The PDK used here is ASAP7 with modified .lib files: the timing, capacitance and power values were changed, while the .lef, .gds and wire RC files are unchanged. All results below are for the modified .lib, and differ from what the original PDK gives.

$ cat config.mk
export PLATFORM = asap7
export DESIGN_NAME = uart_cmd_parser
export DESIGN_NICKNAME = d
export VERILOG_FILES = /design/src/rtl/uart_cmd_parser.sv
export SDC_FILE = /design/constraint.sdc
export NUM_CORES = 1
export LEC_CHECK = 0
export ABC_AREA = 1
export BUFFER_PORTS_ARGS = -buffer_cell BUFx4_ASAP7_75t_R
export CAP_MARGIN = 20
export CORE_ASPECT_RATIO = 0.6
export CORE_MARGIN = 1.2
export CORE_UTILIZATION = 35
export CORNER = TC
export CTS_BUF_LIST = BUFx8_ASAP7_75t_R BUFx16f_ASAP7_75t_R
export DETAILED_ROUTE_END_ITERATION = 8
export SYNTH_ARGS = -nofsm -noshare
export SYNTH_HDL_FRONTEND = slang
export SYNTH_SLANG_ARGS = --single-unit
export TC_NLDM_LIB_FILES = /design/modified/asap7sc7p5t_AO_RVT_TT_nldm_211120.lib /design/modified/asap7sc7p5t_INVBUF_RVT_TT_nldm_220122.lib /design/modified/asap7sc7p5t_OA_RVT_TT_nldm_211120.lib /design/modified/asap7sc7p5t_SIMPLE_RVT_TT_nldm_211120.lib /design/modified/asap7sc7p5t_SEQ_RVT_TT_nldm_220123.lib
$ cat constraint.sdc
# times in ps, capacitances in fF
create_clock -name CLK -period 460 [get_ports CLK]
set_clock_uncertainty 10 [all_clocks]
set_input_delay 92 -clock CLK [delete_from_list [all_inputs] [get_ports CLK]]
set_output_delay 92 -clock CLK [all_outputs]
set_load 0.5 [all_outputs]
$ cat src/rtl/uart_cmd_parser.sv
// Streaming parser for ASCII "W <addr> <data>\r\n" / "R <addr>\r\n" frames.
// Optional macro UART_CMD_LOWER_HEX_EN also accepts 'w', 'r' and a-f.
module uart_cmd_parser #(
    parameter int ADDR_DIGITS = 4,
    parameter int DATA_DIGITS = 16
) (
    input  logic                     CLK,
    input  logic                     RST_N,
    input  logic [7:0]               RX_DATA,
    input  logic                     RX_VALID,
    output logic                     CMD_VALID,
    input  logic                     CMD_READY,
    output logic                     CMD_WRITE,
    output logic                     CMD_READ,
    output logic [4*ADDR_DIGITS-1:0] CMD_ADDR,
    output logic [4*DATA_DIGITS-1:0] CMD_DATA,
    output logic                     CMD_FAIL,
    output logic [2:0]               ERR_CODE,
    output logic                     OVERRUN
);

    localparam int AW         = 4 * ADDR_DIGITS;
    localparam int DW         = 4 * DATA_DIGITS;
    localparam int MAX_DIGITS = (ADDR_DIGITS > DATA_DIGITS) ? ADDR_DIGITS : DATA_DIGITS;
    localparam int CNT_W      = (MAX_DIGITS > 1) ? $clog2(MAX_DIGITS) : 1;
    localparam logic [CNT_W-1:0] ADDR_LAST = CNT_W'(ADDR_DIGITS - 1);
    localparam logic [CNT_W-1:0] DATA_LAST = CNT_W'(DATA_DIGITS - 1);

    localparam logic [7:0] CH_SP = 8'h20;
    localparam logic [7:0] CH_CR = 8'h0D;
    localparam logic [7:0] CH_LF = 8'h0A;

    localparam logic [2:0] ERR_NONE = 3'd0;
    localparam logic [2:0] ERR_OPC  = 3'd1;
    localparam logic [2:0] ERR_SEP  = 3'd2;
    localparam logic [2:0] ERR_HEX  = 3'd3;
    localparam logic [2:0] ERR_EOL  = 3'd4;

    typedef enum logic [3:0] {
        S_OPC, S_SP1, S_ADDR, S_SEP, S_DATA, S_CR, S_LF, S_SKIP, S_OUT
    } state_t;

    // Returns {valid, nibble}.
    function automatic logic [4:0] hex_decode(input logic [7:0] ch);
        logic [7:0] t;
        t = 8'h00;
        if (ch >= 8'h30 && ch <= 8'h39) begin
            t = ch - 8'h30;
            return {1'b1, t[3:0]};
        end
        if (ch >= 8'h41 && ch <= 8'h46) begin
            t = ch - 8'h37;
            return {1'b1, t[3:0]};
        end
`ifdef UART_CMD_LOWER_HEX_EN
        if (ch >= 8'h61 && ch <= 8'h66) begin
            t = ch - 8'h57;
            return {1'b1, t[3:0]};
        end
`endif
        return 5'b0_0000;
    endfunction

    // Returns {valid, is_write}.
    function automatic logic [1:0] opc_decode(input logic [7:0] ch);
        if (ch == 8'h57) return 2'b11;
        if (ch == 8'h52) return 2'b10;
`ifdef UART_CMD_LOWER_HEX_EN
        if (ch == 8'h77) return 2'b11;
        if (ch == 8'h72) return 2'b10;
`endif
        return 2'b00;
    endfunction

    state_t           state_q, state_d;
    logic             is_write_q, is_write_d;
    logic [AW-1:0]    acc_addr_q, acc_addr_d;
    logic [DW-1:0]    acc_data_q, acc_data_d;
    logic [CNT_W-1:0] cnt_q, cnt_d;
    logic [2:0]       err_q, err_d;
    logic             valid_q, valid_d, write_q, write_d, read_q, read_d;
    logic [AW-1:0]    addr_q, addr_d;
    logic [DW-1:0]    data_q, data_d;
    logic             fail_q, fail_d, overrun_q, overrun_d;
    logic [2:0]       code_q, code_d;

    logic [4:0] hex;
    logic [1:0] opc;
    logic       is_lf, go_skip, go_fail, go_good;
    logic [2:0] skip_code, fail_code;

    assign hex       = hex_decode(RX_DATA);
    assign opc       = opc_decode(RX_DATA);
    assign is_lf     = (RX_DATA == CH_LF);
    // A frame cut short by LF keeps its first recorded cause, else it is an end-of-line fault.
    assign fail_code = (err_q != ERR_NONE) ? err_q : ERR_EOL;

    always_comb begin
        state_d    = state_q;
        is_write_d = is_write_q;
        acc_addr_d = acc_addr_q;
        acc_data_d = acc_data_q;
        cnt_d      = cnt_q;
        err_d      = err_q;
        valid_d    = valid_q;
        write_d    = write_q;
        read_d     = read_q;
        addr_d     = addr_q;
        data_d     = data_q;
        fail_d     = fail_q;
        code_d     = code_q;
        overrun_d  = 1'b0;
        go_skip    = 1'b0;
        go_fail    = 1'b0;
        go_good    = 1'b0;
        skip_code  = ERR_NONE;

        if (state_q == S_OUT) begin
            overrun_d = RX_VALID;
            if (CMD_READY) begin
                state_d = S_OPC;
                valid_d = 1'b0;
                write_d = 1'b0;
                read_d  = 1'b0;
                addr_d  = '0;
                data_d  = '0;
                fail_d  = 1'b0;
                code_d  = ERR_NONE;
                err_d   = ERR_NONE;
            end
        end else if (RX_VALID) begin
            case (state_q)
                S_OPC: begin
                    if (opc[1]) begin
                        is_write_d = opc[0];
                        state_d    = S_SP1;
                    end else if (!is_lf) begin
                        go_skip   = 1'b1;
                        skip_code = ERR_OPC;
                    end
                end
                S_SP1: begin
                    if (is_lf) go_fail = 1'b1;
                    else if (RX_DATA == CH_SP) begin
                        acc_addr_d = '0;
                        cnt_d      = '0;
                        state_d    = S_ADDR;
                    end else begin
                        go_skip   = 1'b1;
                        skip_code = ERR_SEP;
                    end
                end
                S_ADDR: begin
                    if (is_lf) go_fail = 1'b1;
                    else if (hex[4]) begin
                        acc_addr_d = (acc_addr_q << 4) | AW'(hex[3:0]);
                        cnt_d      = cnt_q + CNT_W'(1);
                        if (cnt_q == ADDR_LAST) state_d = S_SEP;
                    end else begin
                        go_skip   = 1'b1;
                        skip_code = ERR_HEX;
                    end
                end
                S_SEP: begin
                    if (is_lf) go_fail = 1'b1;
                    else if (is_write_q && RX_DATA == CH_SP) begin
                        acc_data_d = '0;
                        cnt_d      = '0;
                        state_d    = S_DATA;
                    end else if (!is_write_q && RX_DATA == CH_CR) begin
                        state_d = S_LF;
                    end else begin
                        go_skip   = 1'b1;
                        skip_code = is_write_q ? ERR_SEP : ERR_EOL;
                    end
                end
                S_DATA: begin
                    if (is_lf) go_fail = 1'b1;
                    else if (hex[4]) begin
                        acc_data_d = (acc_data_q << 4) | DW'(hex[3:0]);
                        cnt_d      = cnt_q + CNT_W'(1);
                        if (cnt_q == DATA_LAST) state_d = S_CR;
                    end else begin
                        go_skip   = 1'b1;
                        skip_code = ERR_HEX;
                    end
                end
                S_CR: begin
                    if (is_lf) go_fail = 1'b1;
                    else if (RX_DATA == CH_CR) state_d = S_LF;
                    else begin
                        go_skip   = 1'b1;
                        skip_code = ERR_EOL;
                    end
                end
                S_LF: begin
                    if (is_lf) go_good = 1'b1;
                    else begin
                        go_skip   = 1'b1;
                        skip_code = ERR_EOL;
                    end
                end
                S_SKIP: begin
                    if (is_lf) go_fail = 1'b1;
                end
                default: state_d = S_OPC;
            endcase
        end

        if (go_skip) begin
            state_d = S_SKIP;
            if (err_q == ERR_NONE) err_d = skip_code;
        end
        if (go_fail) begin
            state_d = S_OUT;
            valid_d = 1'b1;
            write_d = 1'b0;
            read_d  = 1'b0;
            addr_d  = '0;
            data_d  = '0;
            fail_d  = 1'b1;
            code_d  = fail_code;
        end
        if (go_good) begin
            state_d = S_OUT;
            valid_d = 1'b1;
            write_d = is_write_q;
            read_d  = !is_write_q;
            addr_d  = acc_addr_q;
            data_d  = is_write_q ? acc_data_q : '0;
            fail_d  = 1'b0;
            code_d  = ERR_NONE;
        end
    end

    always_ff @(posedge CLK or negedge RST_N) begin
        if (!RST_N) begin
            state_q    <= S_OPC;
            is_write_q <= 1'b0;
            acc_addr_q <= '0;
            acc_data_q <= '0;
            cnt_q      <= '0;
            err_q      <= ERR_NONE;
            valid_q    <= 1'b0;
            write_q    <= 1'b0;
            read_q     <= 1'b0;
            addr_q     <= '0;
            data_q     <= '0;
            fail_q     <= 1'b0;
            code_q     <= ERR_NONE;
            overrun_q  <= 1'b0;
        end else begin
            state_q    <= state_d;
            is_write_q <= is_write_d;
            acc_addr_q <= acc_addr_d;
            acc_data_q <= acc_data_d;
            cnt_q      <= cnt_d;
            err_q      <= err_d;
            valid_q    <= valid_d;
            write_q    <= write_d;
            read_q     <= read_d;
            addr_q     <= addr_d;
            data_q     <= data_d;
            fail_q     <= fail_d;
            code_q     <= code_d;
            overrun_q  <= overrun_d;
        end
    end

    assign CMD_VALID = valid_q;
    assign CMD_WRITE = write_q;
    assign CMD_READ  = read_q;
    assign CMD_ADDR  = addr_q;
    assign CMD_DATA  = data_q;
    assign CMD_FAIL  = fail_q;
    assign ERR_CODE  = code_q;
    assign OVERRUN   = overrun_q;

endmodule

$ cat asap7_excerpts/config.mk
# Excerpt of asap7/config.mk
# A value set with ?= is a default, which the design's own settings replace.
export DONT_USE_CELLS          = *x1p*_ASAP7* *xp*_ASAP7*
export DONT_USE_CELLS          += SDF* ICG*
export MIN_ROUTING_LAYER       ?= M2
export MIN_CLK_ROUTING_LAYER   ?= M4
export MAX_ROUTING_LAYER       ?= M7
$ cat asap7_excerpts/tech.lef
# Excerpt of asap7/lef/asap7_tech_1x_201209.lef
LAYER M1
  TYPE ROUTING ;
  DIRECTION VERTICAL ;
  PITCH 0.036 ;
  WIDTH 0.018 ;
END M1
LAYER M2
  TYPE ROUTING ;
  DIRECTION HORIZONTAL ;
  WIDTH 0.018 ;
  PITCH 0.045 0.036 ;
END M2
LAYER M3
  TYPE ROUTING ;
  DIRECTION VERTICAL ;
  PITCH 0.036 ;
  WIDTH 0.018 ;
END M3
LAYER M4
  TYPE ROUTING ;
  DIRECTION HORIZONTAL ;
  PITCH 0.048 ;
  WIDTH 0.024 ;
END M4
LAYER M5
  TYPE ROUTING ;
  DIRECTION VERTICAL ;
  PITCH 0.048 ;
  WIDTH 0.024 ;
END M5
LAYER M6
  TYPE ROUTING ;
  DIRECTION HORIZONTAL ;
  PITCH 0.064 ;
  WIDTH 0.032 ;
END M6
LAYER M7
  TYPE ROUTING ;
  DIRECTION VERTICAL ;
  PITCH 0.064 ;
  WIDTH 0.032 ;
  TYPE ROUTING ;
  DIRECTION VERTICAL ;
END M7
# Excerpt of asap7/lef/asap7sc7p5t_28_R_1x_220121a.lef
SITE asap7sc7p5t
  CLASS CORE ;
  SIZE 0.054 BY 0.270 ;
END asap7sc7p5t
$ cat asap7_excerpts/setRC.tcl
# Excerpt of asap7/setRC.tcl
# Resistance in kohm and capacitance in fF, per um of wire. Final timing uses extracted values instead.
set_layer_rc -layer M2 -resistance 4.62311E-02 -capacitance 1.84542E-01
set_layer_rc -layer M3 -resistance 3.63251E-02 -capacitance 1.53955E-01
set_layer_rc -layer M4 -resistance 2.03083E-02 -capacitance 1.89434E-01
set_layer_rc -layer M5 -resistance 1.93005E-02 -capacitance 1.71593E-01
set_layer_rc -layer M6 -resistance 1.18619E-02 -capacitance 1.76146E-01
set_layer_rc -layer M7 -resistance 1.25311E-02 -capacitance 1.47030E-01
set_wire_rc -signal -resistance 3.23151E-02 -capacitance 1.73323E-01
set_wire_rc -clock -resistance 5.13971E-02 -capacitance 1.44549E-01
$ cat asap7_excerpts/modified/cells.lib
/* modified .lib (not the original values) */
/* Excerpt of the modified library that the flow read. Cells: for some kinds of gate, the type with
   the most total area after synthesis (run 1). Some cells of the worst setup path after synthesis
   (run 1) are included. Some of that path's arcs have their delay table, with only the index points
   near the path's slews and loads. The other tables are samples, cut to their first index points.
   Units and nominal conditions, the same in each file, are given once. Other cells, attributes and
   tables are omitted. */
/* /design/modified/asap7sc7p5t_AO_RVT_TT_nldm_211120.lib (modified) */
library (asap7sc7p5t_AO_RVT_TT_nldm_211120) {
  delay_model : table_lookup;
  capacitive_load_unit (1,ff);
  leakage_power_unit : "1pW";
  time_unit : "1ps";
  voltage_unit : "1V";
  nom_voltage : 0.7;
  lu_table_template (delay_template_7x7_x1) {
    variable_1 : input_net_transition;
    variable_2 : total_output_net_capacitance;
  }
  power_lut_template (power_template_7x7_x1) {
    variable_1 : input_transition_time;
    variable_2 : total_output_net_capacitance;
  }
  cell (AO32x1_ASAP7_75t_R) {
    area : 0.11664;
    leakage_power () {
      value : 58.2845;
    }
    pin (Y) {
      direction : output;
      function : "(A1 * A2 * A3) + (B1 * B2)";
      timing () {
        related_pin : "A1";
        timing_sense : positive_unate;
        timing_type : combinational;
        cell_rise (delay_template_7x7_x1) {
          index_1 ("5, 10");
          index_2 ("0.72, 1.44, 2.88");
          values ( \
            "20.7842, 24.2313, 30.2709", \
            "21.9989, 25.4964, 31.5338" \
          );
        }
      }
      internal_power () {
        related_pin : "B2";
        when : "(!A1 * !A2 * !A3 * B1)";
        rise_power (power_template_7x7_x1) {
          index_1 ("5, 10");
          index_2 ("0.72, 1.44, 2.88");
          values ( \
            "0.135608, 0.140526, 0.145593", \
            "0.132276, 0.137137, 0.142333" \
          );
        }
      }
    }
    pin (A1) {
      direction : input;
      capacitance : 0.733503;
    }
    pin (A2) {
      direction : input;
      capacitance : 0.608633;
    }
    pin (A3) {
      direction : input;
      capacitance : 0.679377;
    }
    pin (B1) {
      direction : input;
      capacitance : 0.646854;
    }
    pin (B2) {
      direction : input;
      capacitance : 0.585654;
    }
  }
}
/* /design/modified/asap7sc7p5t_INVBUF_RVT_TT_nldm_220122.lib (modified) */
library (asap7sc7p5t_INVBUF_RVT_TT_nldm_211120) {
  lu_table_template (delay_template_7x7_x1) {
    variable_1 : input_net_transition;
    variable_2 : total_output_net_capacitance;
  }
  power_lut_template (power_template_7x7_x1) {
    variable_1 : input_transition_time;
    variable_2 : total_output_net_capacitance;
  }
  cell (BUFx2_ASAP7_75t_R) {
    area : 0.0729;
    leakage_power () {
      value : 98.2267;
    }
    pin (Y) {
      direction : output;
      function : "A";
    }
    pin (A) {
      direction : input;
      capacitance : 0.577021;
    }
  }
  cell (BUFx6f_ASAP7_75t_R) {
    area : 0.1458;
    pin (Y) {
      direction : output;
      function : "A";
      timing () {
        related_pin : "A";
        timing_sense : positive_unate;
        timing_type : combinational;
        cell_fall (delay_template_7x7_x1) {
          index_1 ("20, 40, 80");
          index_2 ("5.76, 11.52");
          values ( \
            "20.6614, 23.9771", \
            "26.05, 29.4809", \
            "33.5397, 37.1137" \
          );
        }
      }
    }
    pin (A) {
      direction : input;
      capacitance : 1.2991;
    }
  }
  cell (INVx1_ASAP7_75t_R) {
    area : 0.04374;
    leakage_power () {
      value : 26.6026;
    }
    pin (Y) {
      direction : output;
      function : "!A";
      timing () {
        related_pin : "A";
        timing_sense : negative_unate;
        timing_type : combinational;
        cell_rise (delay_template_7x7_x1) {
          index_1 ("5, 10");
          index_2 ("0.72, 1.44, 2.88");
          values ( \
            "8.84115, 12.5968, 19.9366", \
            "11.1352, 14.8684, 22.1605" \
          );
        }
      }
      internal_power () {
        related_pin : "A";
        rise_power (power_template_7x7_x1) {
          index_1 ("5, 10");
          index_2 ("0.72, 1.44, 2.88");
          values ( \
            "0.147107, 0.150956, 0.153556", \
            "0.140647, 0.144278, 0.14539" \
          );
        }
      }
    }
    pin (A) {
      direction : input;
      capacitance : 0.719116;
    }
  }
}
/* /design/modified/asap7sc7p5t_OA_RVT_TT_nldm_211120.lib (modified) */
library (asap7sc7p5t_OA_RVT_TT_nldm_211120) {
  lu_table_template (delay_template_7x7_x1) {
    variable_1 : input_net_transition;
    variable_2 : total_output_net_capacitance;
  }
  cell (OAI21x1_ASAP7_75t_R) {
    area : 0.11664;
    pin (Y) {
      direction : output;
      function : "(!A1 * !A2) + (!B)";
      timing () {
        related_pin : "A2";
        timing_sense : negative_unate;
        timing_type : combinational;
        cell_rise (delay_template_7x7_x1) {
          index_1 ("10, 20");
          index_2 ("2.88, 5.76");
          values ( \
            "20.1832, 31.3675", \
            "22.8561, 34.0502" \
          );
        }
      }
    }
    pin (A1) {
      direction : input;
      capacitance : 1.19027;
    }
    pin (A2) {
      direction : input;
      capacitance : 1.01917;
    }
    pin (B) {
      direction : input;
      capacitance : 1.33824;
    }
  }
  cell (OAI22x1_ASAP7_75t_R) {
    area : 0.1458;
    leakage_power () {
      value : 68.6182;
    }
    pin (Y) {
      direction : output;
      function : "(!A1 * !A2) + (!B1 * !B2)";
    }
    pin (A1) {
      direction : input;
      capacitance : 1.14519;
    }
    pin (A2) {
      direction : input;
      capacitance : 1.29277;
    }
    pin (B1) {
      direction : input;
      capacitance : 1.04726;
    }
    pin (B2) {
      direction : input;
      capacitance : 1.20032;
    }
  }
}
/* /design/modified/asap7sc7p5t_SIMPLE_RVT_TT_nldm_211120.lib (modified) */
library (asap7sc7p5t_SIMPLE_RVT_TT_nldm_211120) {
  lu_table_template (delay_template_7x7_x1) {
    variable_1 : input_net_transition;
    variable_2 : total_output_net_capacitance;
  }
  cell (AND2x4_ASAP7_75t_R) {
    area : 0.1458;
    pin (Y) {
      direction : output;
      function : "(A * B)";
      timing () {
        related_pin : "A";
        timing_sense : positive_unate;
        timing_type : combinational;
        cell_fall (delay_template_7x7_x1) {
          index_1 ("5, 10, 20");
          index_2 ("2.88, 5.76, 11.52");
          values ( \
            "14.4689, 16.7802, 20.7406", \
            "15.7789, 18.095, 22.0567", \
            "18.562, 20.8912, 24.8323" \
          );
        }
      }
    }
    pin (A) {
      direction : input;
      capacitance : 1.17624;
    }
    pin (B) {
      direction : input;
      capacitance : 1.13438;
    }
  }
  cell (AND3x1_ASAP7_75t_R) {
    area : 0.08748;
    leakage_power () {
      value : 47.3572;
    }
    pin (Y) {
      direction : output;
      function : "(A * B * C)";
    }
    pin (A) {
      direction : input;
      capacitance : 0.678218;
    }
    pin (B) {
      direction : input;
      capacitance : 0.635967;
    }
    pin (C) {
      direction : input;
      capacitance : 0.635133;
    }
  }
  cell (NAND2x1_ASAP7_75t_R) {
    area : 0.08748;
    leakage_power () {
      value : 70.2513;
    }
    pin (Y) {
      direction : output;
      function : "(!A) + (!B)";
      timing () {
        related_pin : "A";
        timing_sense : negative_unate;
        timing_type : combinational;
        cell_fall (delay_template_7x7_x1) {
          index_1 ("10, 20");
          index_2 ("1.44, 2.88");
          values ( \
            "9.84654, 13.5972", \
            "11.8268, 15.8289" \
          );
        }
      }
    }
    pin (A) {
      direction : input;
      capacitance : 1.14861;
    }
    pin (B) {
      direction : input;
      capacitance : 1.14878;
    }
  }
  cell (NOR2x2_ASAP7_75t_R) {
    area : 0.1458;
    leakage_power () {
      value : 101.758;
    }
    pin (Y) {
      direction : output;
      function : "(!A * !B)";
      timing () {
        related_pin : "A";
        timing_sense : negative_unate;
        timing_type : combinational;
        cell_fall (delay_template_7x7_x1) {
          index_1 ("5, 10, 20, 40");
          index_2 ("1.44, 2.88");
          values ( \
            "6.57208, 8.43412", \
            "7.83577, 9.67943", \
            "10.1899, 12.3195", \
            "13.5398, 16.4327" \
          );
        }
      }
    }
    pin (A) {
      direction : input;
      capacitance : 2.60657;
    }
    pin (B) {
      direction : input;
      capacitance : 2.76862;
    }
  }
  cell (OR3x1_ASAP7_75t_R) {
    area : 0.08748;
    leakage_power () {
      value : 65.1991;
    }
    pin (Y) {
      direction : output;
      function : "(A) + (B) + (C)";
      timing () {
        related_pin : "A";
        timing_sense : positive_unate;
        timing_type : combinational;
        cell_rise (delay_template_7x7_x1) {
          index_1 ("5, 10, 20");
          index_2 ("0.72, 1.44");
          values ( \
            "17.8283, 21.9291", \
            "20.0737, 24.1668", \
            "23.9262, 28.0292" \
          );
        }
      }
    }
    pin (A) {
      direction : input;
      capacitance : 0.774877;
    }
    pin (B) {
      direction : input;
      capacitance : 0.724511;
    }
    pin (C) {
      direction : input;
      capacitance : 0.724886;
    }
  }
  cell (TIEHIx1_ASAP7_75t_R) {
    area : 0.04374;
    leakage_power () {
      value : 0.613783;
    }
    pin (H) {
      direction : output;
      function : "1";
    }
  }
}
/* /design/modified/asap7sc7p5t_SEQ_RVT_TT_nldm_220123.lib (modified) */
library (asap7sc7p5t_SEQ_RVT_TT_nldm_220123) {
  lu_table_template (delay_template_7x7) {
    variable_1 : input_net_transition;
    variable_2 : total_output_net_capacitance;
  }
  power_lut_template (passive_power_template_7x1) {
    variable_1 : input_transition_time;
  }
  cell (DFFASRHQNx1_ASAP7_75t_R) {
    area : 0.37908;
    leakage_power () {
      value : 176.019;
    }
    pin (QN) {
      direction : output;
      function : "IQN";
      timing () {
        related_pin : "CLK";
        timing_sense : non_unate;
        timing_type : rising_edge;
        cell_rise (delay_template_7x7) {
          index_1 ("5, 10");
          index_2 ("0.72, 1.44, 2.88");
          values ( \
            "53.8503, 59.2962, 68.2517", \
            "55.6612, 61.1054, 70.0669" \
          );
        }
      }
    }
    pin (CLK) {
      direction : input;
      capacitance : 0.615656;
      internal_power () {
        when : "(!D * !RESETN * !SETN * !QN)";
        rise_power (passive_power_template_7x1) {
          index_1 ("5, 10, 20");
          values ( \
            "0.37649, 0.372392, 0.365511" \
          );
        }
      }
    }
    pin (D) {
      direction : input;
      capacitance : 0.747033;
    }
    pin (RESETN) {
      direction : input;
      capacitance : 0.983921;
    }
    pin (SETN) {
      direction : input;
      capacitance : 1.43567;
    }
    ff (IQN,IQNN) {
      clear : "!SETN";
      clocked_on : "CLK";
      next_state : "!D";
      preset : "!RESETN";
    }
  }
}
The following results are with the modified .lib, not the original.
After elaboration in Yosys (flattened, before gate mapping). Index checks and enable logic that the tools add are counted.

Add/sub/neg operators: 3. Magnitude comparators: 4. Eq/ne operators: 40. Multiplexer cells: 116. Bitwise logic cells: 3. Reductions and logical operators: 23.

Operators by type and width (number): $mux W64 (9); $mux W16 (8); $pmux W64 S2 (1); $mux W4 (26); $ne A6 B6 Y1 const B (12); $or A64 B4 Y64 (1); $mux W3 (19); $mux W1 (37); $pmux W16 S2 (1); $pmux W4 S7 (1); $mux W5 (4); $ne A2 B2 Y1 const B (9); $pmux W3 S6 (1); $eq A4 B3 Y1 const B (4); $eq A8 B4 Y1 const B (2); $eq A8 B7 Y1 const B (2); $or A16 B4 Y16 (1); $reduce_and A16 Y1 (1); $mux W2 (7); $reduce_and A7 Y1 (2); $eq A4 B2 Y1 const B (3); $pmux W4 S3 (1); $reduce_bool A3 Y1 (4); $reduce_and A9 Y1 (1); 26 further kinds (32).

Bits in registers: 180. Input bits: 12. Output and inout bits: 88. Logic and storage cells: 203.

Logic depth before layout (Yosys ltp). Gate-level depths: netlist (run 1).

Word-level depth: 14. Gate-level depth with buffers: 12. Depth with buffers taken out: 11.

Worst setup path after synthesis (run 1). OpenSTA, ideal clock, no wires.

Path type: input to register. Start point: input RX_DATA[2]. End point: register acc_addr_q[1]. Library setup time: 28.2 ps. Arrival: 304.0 ps. Required time: 421.8 ps. Path slack: 117.9 ps. Cell stages on the path: 10. Path buffers: 2. Cells stage by stage: BUFx6f > NOR2x2 > AND2x4 > NAND2x1 > NAND2x1 > OAI21x1 > OA211x2 > NAND2x2 > BUFx6f > OAI22x1.

Word-level cells in the longest chain between the ends: 10. Elaborated cells on any way between the ends: 23. Classes of those cells: 4 x order compare; 6 x eq/ne; 9 x mux; 1 x bitwise; 3 x reduce/logical.

RTL lines: start: declaration (RTL line 9) `input logic [7:0] RX_DATA,`; $ge A8 B7 Y1 or $le A8 B7 Y1 (tied branches) (RTL line 51) `if (ch >= 8'h41 && ch <= 8'h46) begin`; $logic_and A1 B1 Y1 (RTL line 51); $mux W1 (2 in a row) (RTL line 51); $mux W5 (RTL line 61) `return 5'b0_0000;`; $mux W5 (RTL line 51); $or A16 B4 Y16 (RTL line 156) `acc_addr_d = (acc_addr_q << 4) | AW'(hex[3:0]);`; $mux W16 (RTL line 155) `else if (hex[4]) begin`; $mux W16 (RTL line 154) `if (is_lf) go_fail = 1'b1;`; $pmux W16 S2 (RTL line 132) `case (state_q)`; end signal: assignment (RTL line 255) `acc_addr_q <= acc_addr_d;`; end: declaration (RTL line 77) `logic [AW-1:0] acc_addr_q, acc_addr_d;`.

Several ways; a longest one is shown, not always the timed one. The select of a mux whose other input is x is not followed. A chain may end at the register's enable or synchronous reset.

Worst setup path after layout (run 1).
Start point: register state_q[3]. End point: register acc_data_q[17].

Word-level cells in the longest chain between the ends: 3. Elaborated cells on any way between the ends: 11. Classes of those cells: 7 x eq/ne; 1 x mux; 1 x bitwise; 2 x reduce/logical.

RTL lines: start: declaration (RTL line 75) `state_t state_q, state_d;`; start signal: assignment (RTL line 253) `state_q <= state_d;`; $eq A4 B2 Y1 (tied with other cells) (RTL line 132); $ne A2 B2 Y1 (no line) (tied with other cells); $reduce_and A7 Y1 (no line); end signal: assignment (RTL line 256) `acc_data_q <= acc_data_d;`; end: declaration (RTL line 78) `logic [DW-1:0] acc_data_q, acc_data_d;`.

Several ways; a longest one is shown, not always the timed one.

Use of the excerpt's cells after synthesis (run 1).
Instances and area: DFFASRHQNx1 (number 180, total area 68.234 sq um); AO32x1 (number 81, total area 9.448 sq um); INVx1 (number 195, total area 8.529 sq um); NOR2x2 (number 53, total area 7.727 sq um); AND3x1 (number 74, total area 6.474 sq um); OAI22x1 (number 21, total area 3.062 sq um); OAI21x1 (number 24, total area 2.799 sq um); BUFx2 (number 32, total area 2.333 sq um); NAND2x1 (number 24, total area 2.100 sq um); AND2x4 (number 5, total area 0.729 sq um); BUFx6f (number 4, total area 0.583 sq um); OR3x1 (number 3, total area 0.262 sq um); TIEHIx1 (number 1, total area 0.044 sq um); types not in the excerpt (21) (number 209, total area 21.549 sq um); total (number 906, total area 133.874 sq um).

Worst setup path after synthesis (run 1), arc by arc. OpenSTA, ideal clock, no wires.

Path type: input to register. Input arrival: 92.0 ps.

Arcs: BUFx6f (arc A->Y, edge in and out rise->rise, slew at the input 0.0 ps, fanout 8, output load 9.24 fF, arc delay 15.8 ps); NOR2x2 (arc A->Y, edge in and out rise->fall, slew at the input 15.7 ps, fanout 2, output load 2.17 fF, arc delay 10.2 ps); AND2x4 (arc A->Y, edge in and out fall->fall, slew at the input 10.7 ps, fanout 3, output load 3.88 fF, arc delay 16.8 ps); NAND2x1 (arc B->Y, edge in and out fall->rise, slew at the input 8.6 ps, fanout 1, output load 1.15 fF, arc delay 10.3 ps); NAND2x1 (arc A->Y, edge in and out rise->fall, slew at the input 17.5 ps, fanout 2, output load 2.39 fF, arc delay 13.9 ps); OAI21x1 (arc A2->Y, edge in and out fall->rise, slew at the input 18.1 ps, fanout 6, output load 5.71 fF, arc delay 33.3 ps); OA211x2 (arc A1->Y, edge in and out rise->rise, slew at the input 56.3 ps, fanout 4, output load 5.31 fF, arc delay 49.7 ps); NAND2x2 (arc B->Y, edge in and out rise->fall, slew at the input 31.5 ps, fanout 7, output load 7.58 fF, arc delay 21.5 ps); BUFx6f (arc A->Y, edge in and out fall->fall, slew at the input 28.0 ps, fanout 10, output load 10.47 fF, arc delay 25.6 ps); OAI22x1 (arc B1->Y, edge in and out fall->rise, slew at the input 14.9 ps, fanout 1, output load 0.75 fF, arc delay 14.9 ps).

Arrival: 304.0 ps. Required time: 421.8 ps. Path slack: 117.9 ps.

The following results are with the modified .lib, not the original.
==> flow_summary.json, run 1 <==
{
  "crit_arrival_ps": 461,
  "syn-mean-instance-area_um2": 0.1478,
  "drc": 0,
  "ys_seq_area_share_pct": 50.97,
  "cp_max_fo": 35,
  "slowest_delay_ps": 98,
  "rows": 55,
  "max_freq_ghz": 2.378,
  "critical_path.startpoint_type": "register",
  "grt_usage_pct": 7.205,
  "final_area_um2": 159.1,
  "htreeDepth": 4,
  "worst_pin_slew_ps": 142.7,
  "cts_sinks": 180,
  "finalSetupViolCount": 0,
  "nNetsFinal": 1172,
  "setup_ws_ps": 39.44,
  "fin_crit_ps": 420.6,
  "grt_pass1_wl_mm": 4.415,
  "cts_max_path_buffers": 2,
  "m2_usage_pct": 18.95,
  "drive_above_1_share_pct": 25.49,
  "syn_area_um2": 133.9,
  "async_flop_share_pct": 100.0,
  "slowest_stage": "DFFASRHQNx1",
  "pin_count": 100,
  "irDropWorstVdd_mv": 4.449,
  "fin_tns_setup_ps": 0,
  "cp_common_cell": "NOR2x1",
  "antenna_cells": 0,
  "rsz0062_at_grt": "false",
  "p_leak_uw": 0.07291,
  "gp_congestion": 0.5348,
  "cts_buffers": 17,
  "crit_family": "buffers and inverters",
  "cts_tree": "done",
  "totalWireLength_mm": 2.814,
  "synth_top_area_share_pct": 50.97,
  "start_util_pct": 35.83,
  "synth_commonest_cells": "INVx1, DFFASRHQNx1, AO32x1",
  "hold_violations": 0,
  "clock-root-buffer": "BUFx8",
  "numPortBuffers": 99,
  "drt_pass1_iterations": 4,
  "yosysTopAreaCell": "DFFASRHQNx1",
  "die_h_um": 17.55,
  "core_area_um2": 373.7,
  "timing.slew.headroom_pct": 55.41,
  "drt_iter0_markers": 321,
  "p_per_area_nw_per_um2": 14140,
  "crit_type": "reg -> reg",
  "post-synth-top-count-cell": "INVx1",
  "crit_chain": "INVx3, NOR2x1, NAND2x2, INVx1, OAI21x1, NOR2x2, BUFx10, NOR2x1, AO21x1",
  "crit_buf_inv": 3,
  "cap_violations": 0,
  "ys_types": 34,
  "status": "finished clean",
  "route.vias.total": 9084,
  "ys_top_cells_by_area": "DFFASRHQNx1, AO32x1, INVx1, NOR2x2, AND3x1",
  "grt_util_m4_pct": 2.495,
  "finalMaxSlewViolations": 0,
  "fillers": 1856,
  "yosys_warnings": 1,
  "syn2layout_area_growth_pct": 18.87,
  "final_antenna_net_count": 0,
  "critPathCaptureType": "register",
  "grt_max_degree": 74,
  "synth_top_flop_cell": "DFFASRHQNx1",
  "clk_pin_slew_ps": 15,
  "clock_latency_ps": 73,
  "wire_per_inst_um": 2.146,
  "die_area_um2": 485.2,
  "use_m3_pct": 12.44,
  "final_core_utilization_pct": 42.59,
  "grt_overflow_total": 0,
  "synthCells": 906,
  "dpl-instance-area_um2": 151.5,
  "viasPerCell": 6.929,
  "postCtsSetupRepairBufs": 0,
  "grt.busiest_layer": "M2",
  "critPathRequiredTime_ps": 500,
  "dp_hpwl_mm": 1.974,
  "synth-seq-cells": 180,
  "grt_pass1_vias": 7984,
  "dp_slack_ps": 53.46,
  "die_w_um": 27.65,
  "hold_class": "in -> async",
  "finalCritPeriodShare_pct": 91.43
}
per-layer routing:
layer / wire length [um] / part of all wire [%]
M7: 0 / 0
M6: 0 / 0
M5: 73 / 2.6
M4: 268 / 9.5
M3: 1243 / 44
M2: 1229 / 44
what timing repair did:
action,in CTS,in global routing
endpoints found under the setup margin,0,0
hold buffers,0,1
hold endpoints to repair,0,1
resized for setup,0,0
final cells by class:
| type | count | area, um^2 | area share (%) |
|---|---|---|---|
| clock buffers | 18 | 5.628 | 3.536 |
| repair buffers | 119 | 12.58 | 7.907 |
| tie cells | 180 | 7.873 | 4.947 |
| clock inverters | 14 | 1.954 | 1.228 |
| flip-flops and latches | 180 | 68.23 | 42.88 |
| well taps | 138 | 4.024 | 2.529 |
| multi-input cells | 459 | 49.78 | 31.28 |
| inverters | 203 | 9.069 | 5.699 |
worst paths after layout:
kind	start	end	slack (ps)	cells after the start
setup / recovery	state_q[3]	acc_data_q[17]	39	9
hold / removal	RST_N	ERR_CODE[1]	23	2
setup reg to reg	state_q[3]	acc_data_q[17]	39	9
hold reg to reg	acc_addr_q[13]	acc_addr_q[13]	50	1
max in group asynchronous	RST_N	acc_addr_q[7]	275	3
min in group CLK	RX_VALID	OVERRUN	32	2
kinds of logic after synthesis:
kind of cell / Yosys count / share of synthesized area (%)
AO/OA/AOI/OAI: 213 / 18.04
buffers and inverters: 266 / 11.82
flip-flops: 180 / 50.97
other: 1 / 0.03267
AND/OR/NAND/NOR: 246 / 19.15
per-stage QoR:
step	cells	power, uW	hold WS (ps)
4_1_cts	1310	2258	15.00
3_5_place_dp	1278	1713	51.41
6_report	1311	2250	22.76
5_1_grt	1311	2317	15.41
3_3_place_gp	1278	1706	50.57
2_1_floorplan	1085	1660	48.22
registers in the layout, indices dropped and copies added (netlist names), 3 cells and up:
name,count
CMD_ADDR,16
CMD_DATA,64
ERR_CODE,3
acc_addr_q,16
acc_data_q,64
cnt_q,4
err_q,3
state_q,4
where the power goes:
part	total, uW	switching, uW	internal [uW]
sequential	870	157	713
combinational	832	442	390
clock	548	253	295
layout by cell type, fill, tap and decap left out, types with 7 or more instances in the layout:
cell type      n
AND2x2        20
AND3x1        74
AO21x1        18
AO21x2        56
AO32x1        81
AOI21x1        7
BUFx16f       17
BUFx3         10
BUFx4         98
BUFx6f         7
DFFASRHQNx1  180
INVx1        196
INVx5          7
NAND2x1       24
NOR2x1        52
NOR2x2        53
OAI21x1       24
OAI22x1       21
TIEHIx1      180
(Power assumes the default switching activity.)
==> run 2: changes to the inputs <==
Settings changed: ABC_AREA 1 to unset.
The following results are with the modified .lib, not the original.
==> run 2 against run 1 <==
Compared with the run above: hold slack got worse by 5.1 ps; worst setup slack got worse by 18 ps; critical path depth decreased by 1; non-clock buffer count increased by 18; critical path type unchanged; highest routed layer unchanged; cell area decreased by 6.2%; global-route usage decreased by 0.43 points; combinational power decreased by 42%.
==> flow_summary.json, run 2 <==
{
  "dp_slack_ps": 15.37,
  "critPathRequiredTime_ps": 497,
  "core_area_um2": 335.9,
  "synth_commonest_cells": "DFFASRHQNx1, INVx1, OAI22x1",
  "cts_tree": "done",
  "clk_pin_slew_ps": 15,
  "cap_violations": 0,
  "final_core_utilization_pct": 44.43,
  "finalMaxSlewViolations": 0,
  "max_freq_ghz": 2.282,
  "worst_pin_slew_ps": 200.0,
  "grt_usage_pct": 6.772,
  "fin_crit_ps": 438.1,
  "status": "finished clean",
  "final_antenna_net_count": 0,
  "grt_pass1_vias": 6979,
  "antenna_cells": 0,
  "finalNonFillerCells": 1102,
  "ys_top_cells_by_area": "DFFASRHQNx1, OAI22x1, OAI21x1, OR3x1, INVx1",
  "wire_per_inst_um": 2.211,
  "cts_sinks": 180,
  "hold_violations": 0,
  "finalCritPeriodShare_pct": 95.25,
  "gp_congestion": 0.5457,
  "drive_above_1_share_pct": 20.34,
  "drt_iter0_markers": 247,
  "ys_types": 35,
  "crit_start": "state_q[0]",
  "critical_path.startpoint_type": "register",
  "rr_startpoint": "state_q[0]",
  "die_w_um": 26.37,
  "finalSetupViolCount": 0,
  "synth_top_flop_cell": "DFFASRHQNx1",
  "ff2ff_path_depth": 8,
  "yosys_warnings": 1,
  "postCtsResizedCells": 0,
  "timing.hold.ws_ps": 17.63,
  "hold_class": "in -> async",
  "viasPerCell": 7.193,
  "grt_overflow_total": 0,
  "critPathCaptureType": "register",
  "cts_max_path_buffers": 2,
  "crit_arrival_ps": 475,
  "cts_buffers": 17,
  "synth-seq-cells": 180,
  "numPortBuffers": 99,
  "post-synth-top-count-cell": "DFFASRHQNx1",
  "syn_area_um2": 120.6,
  "irDropWorstVdd_mv": 4.509,
  "pin_count": 100,
  "setup_ws_ps": 21.87,
  "drc": 0,
  "timing.rr.end": "acc_data_q[29]",
  "dp_hpwl_mm": 1.712,
  "grt_max_degree": 85,
  "p_per_area_nw_per_um2": 14170,
  "clock-root-buffer": "BUFx8",
  "die_area_um2": 442.4,
  "crit_type": "reg -> reg",
  "start_util_pct": 35.91,
  "timing.slew.headroom_pct": 37.50,
  "rsz0062_at_grt": "false",
  "drt_pass1_iterations": 4,
  "htreeDepth": 4,
  "die_h_um": 16.78,
  "cts_hold_buffers": 0,
  "nNetsFinal": 997,
  "totalWireLength_mm": 2.436,
  "grt_pass1_wl_mm": 3.858,
  "cp_max_fo": 47,
  "syn2layout_area_growth_pct": 23.70,
  "synth_top_area_share_pct": 56.57,
  "total_power_uw": 2115,
  "clock_latency_ps": 74,
  "p_leak_uw": 0.07113,
  "final_cell_mix": "DFFASRHQNx1, TIEHIx1, INVx1",
  "dp_cells": 1070,
  "async_flop_share_pct": 100.0,
  "rrSetupSlack_ps": 22,
  "yosysTopAreaCell": "DFFASRHQNx1",
  "synthCells": 707,
  "fillers": 1627,
  "rows": 52,
  "ys_seq_area_share_pct": 56.57,
  "syn-mean-instance-area_um2": 0.1706,
  "route.vias.total": 7927,
  "postCtsSetupRepairBufs": 0
}
-- run 2: cell type report --
| type | instances | area (um^2) | share of cell area (%) |
|---|---|---|---|
| clock buffer | 18 | 5.628 | 3.772 |
| timing repair buffer | 137 | 14.70 | 9.849 |
| tie | 180 | 7.873 | 5.277 |
| sequential | 180 | 68.23 | 45.73 |
| multi-input combinational | 366 | 42.30 | 28.35 |
| inverter | 103 | 4.534 | 3.039 |
| tap | 104 | 3.033 | 2.032 |
| clock inverter | 14 | 2.916 | 1.954 |
-- run 2: cells by family (layout without fill, tap and decap cells) --
kind of cell	Yosys count	count (layout)	share of synthesized area (%)
buffers and inverters	160	272	8.328
flip-flops	180	180	56.57
AND/OR/NAND/NOR	147	147	11.34
XOR/XNOR	3	3	0.3989
other	1	180	0.03626
AO/OA/AOI/OAI	216	216	23.33
-- run 2: stage by stage --
stage                     cell area (um^2)  setup TNS [ps]
after global routing                 149.2               0
after global placement               140.7               0
final                                149.2               0
after detailed placement             140.7               0
after floorplan                      128.5          -97.93
after CTS                            149.2               0
-- run 2: worst max-delay path, cell delays in order, from the launching register on --
cell         delay, ps
DFFASRHQNx1         95
INVx1               57
OR3x1               66
NAND2x1             18
AND4x1              30
OAI21x1             17
BUFx10              33
OR3x1               55
OAI21x1             12
-- run 2: per-layer routing --
metal  up-vias  global-route usage [%]  wire length [um]
M1        2817                       -                 -
M2        4610                   17.89              1083
M3         417                   11.32              1078
M4          83                   2.865               215
M5           0                   1.559                58
M6           0                       0                 0
M7           -                       0                 0
-- run 2: how the worst max path moves through the flow --
stage                     endpoint  cells past startpoint
global placement        state_q[1]                      7
CTS                 acc_data_q[51]                      7
finish              acc_data_q[29]                      8
global route        acc_data_q[14]                      8
floorplan             CMD_DATA[63]                      9
detailed placement      state_q[1]                      7
-- run 2: power breakdown --
group	leakage, uW	internal (uW)	total [uW]	switching, uW
Sequential	0.0198	879	1070	196
Combinational	0.0439	243	481	238
Clock	0.00747	299	559	260
Total	0.0711	1420	2110	693
==> run 3: changes to the inputs <==
Clock period 460 ps to 492 ps, I/O delays scaled along.
The following results are with the modified .lib, not the original.
==> run 3 against run 2 <==
Compared with the run above: die area did not move; largest power group unchanged; sequential share of layout area grew 0.69 points; cell area down 1.5%; sequential cell count unchanged; via count hardly changed; largest cell class unchanged; total power shrank 6.8%; register-to-register slack better by 37 ps; maximum frequency increased by 1.2%; core utilization fell by 0.66 points; first-iteration DRC count up 19%; sequential power fell by 7%; global-route usage rose by 0.094 points.
==> flow_summary.json, run 3 (synthesized netlist as in run 2, its figures left out) <==
{
  "status": "finished clean",
  "grt_pass1_wl_mm": 3.899,
  "route.vias.total": 7928,
  "pin_count": 100,
  "dp_hpwl_mm": 1.680,
  "cts_hold_buffers": 0,
  "fin_crit_ps": 433.1,
  "start_util_pct": 35.91,
  "core_area_um2": 335.9,
  "final_cell_mix": "DFFASRHQNx1, TIEHIx1, INVx1",
  "nNetsFinal": 986,
  "fin_tns_setup_ps": 0,
  "cts_max_path_buffers": 2,
  "critPathRequiredTime_ps": 529,
  "finalMaxSlewViolations": 0,
  "gp_congestion": 0.5492,
  "clock-root-buffer": "BUFx8",
  "grt_pass1_vias": 7119,
  "grt_max_degree": 70,
  "drt_iter0_markers": 293,
  "postCtsSetupRepairBufs": 0,
  "wire_per_inst_um": 2.262,
  "finalCritPeriodShare_pct": 88.03,
  "crit_arrival_ps": 470,
  "htreeDepth": 4,
  "cts_tree": "done",
  "dp_cells": 1059,
  "final_antenna_net_count": 0,
  "clk_pin_slew_ps": 16,
  "numPortBuffers": 99,
  "cap_violations": 0,
  "rows": 52,
  "finalSetupViolCount": 0,
  "critPathCaptureType": "register",
  "die_w_um": 26.37,
  "die_h_um": 16.78,
  "p_leak_uw": 0.06909,
  "crit_type": "reg -> reg",
  "critical_path.startpoint_type": "register",
  "cts_sinks": 180,
  "hold_violations": 0,
  "grt_usage_pct": 6.866,
  "cp_max_fo": 43,
  "timing.hold.ws_ps": 19.34,
  "clock_latency_ps": 73,
  "antenna_cells": 0,
  "wl_m2_mm": 1.141,
  "timing.slew.headroom_pct": 48.76,
  "postCtsResizedCells": 0,
  "grt_overflow_total": 0,
  "die_area_um2": 442.4,
  "drive_above_1_share_pct": 19.35,
  "viasPerCell": 7.267,
  "p_per_area_nw_per_um2": 13410,
  "totalWireLength_mm": 2.468,
  "hold_class": "in -> async",
  "drt_pass1_iterations": 3,
  "worst_pin_slew_ps": 164.0,
  "setup_ws_ps": 58.92,
  "finalNonFillerCells": 1091,
  "wl_m4_um": 171,
  "wl_m3_mm": 1.080,
  "max_freq_ghz": 2.309,
  "dp_slack_ps": 18.48,
  "syn2layout_area_growth_pct": 21.87,
  "drc": 0,
  "total_power_uw": 1971,
  "cts_buffers": 17,
  "irDropWorstVdd_mv": 4.555,
  "rsz0062_at_grt": "false"
}
-- run 3: changes by cell type in the layout (fill, tap and decap cells not counted), sizes merged --
cell / previous run / this run
BUF: 155 / 146
INV: 110 / 113
CKINVDC: 7 / 2
-- run 3: cell type report --
type	count	area, um^2
tie cells	180	7.873
repair buffers	126	13.33
well taps	104	3.033
inverters	103	4.534
multi-input cells	366	42.30
fillers	1710	188.9
clock buffers	20	6.269
flip-flops and latches	180	68.23
clock inverters	12	1.429
-- run 3: path summary, 6_finish.rpt --
path / from / to / slack, ps / cells past startpoint
setup reg to reg: state_q[3] / acc_data_q[57] / 59 / 8
max in group asynchronous: RST_N / ERR_CODE[0] / 305 / 2
hold / removal: RST_N / CMD_DATA[42] / 19 / 1
min in group CLK: RX_VALID / OVERRUN / 46 / 2
hold reg to reg: acc_addr_q[12] / CMD_ADDR[12] / 51 / 1
setup / recovery: state_q[3] / acc_data_q[57] / 59 / 8
-- run 3: through the flow --
step           area (um^2)  utilization, %
4_1_cts              147.0           43.77
3_3_place_gp         139.3           41.47
2_1_floorplan        128.5               -
6_report             147.0           43.77
5_1_grt              147.0           43.77
3_5_place_dp         139.3           41.47
-- run 3: power breakdown --
group	switching [uW]	internal [uW]	leakage (uW)
clock	226	298	0.00776
sequential	182	822	0.0198
combinational	222	220	0.0415
-- run 3: routing by layer --
layer | part of all wire [%] | global-route usage (%) | vias to the layer above
M1 | - | - | 2795
M2 | 46 | 17.99 | 4646
M3 | 44 | 11.74 | 404
M4 | 6.9 | 2.243 | 83
M5 | 3.0 | 2.063 | 0
M6 | 0 | 0 | 0
M7 | 0 | 0 | -
-- run 3: worst max-delay path: stages, from the launching register on --
cell and delay [ps]:
DFFASRHQNx1 64, INVx1 47, OR4x1 96, NAND2x1 21, AND4x1 30, OAI21x1 17
BUFx6f 32, OR3x1 58, OAI21x1 11
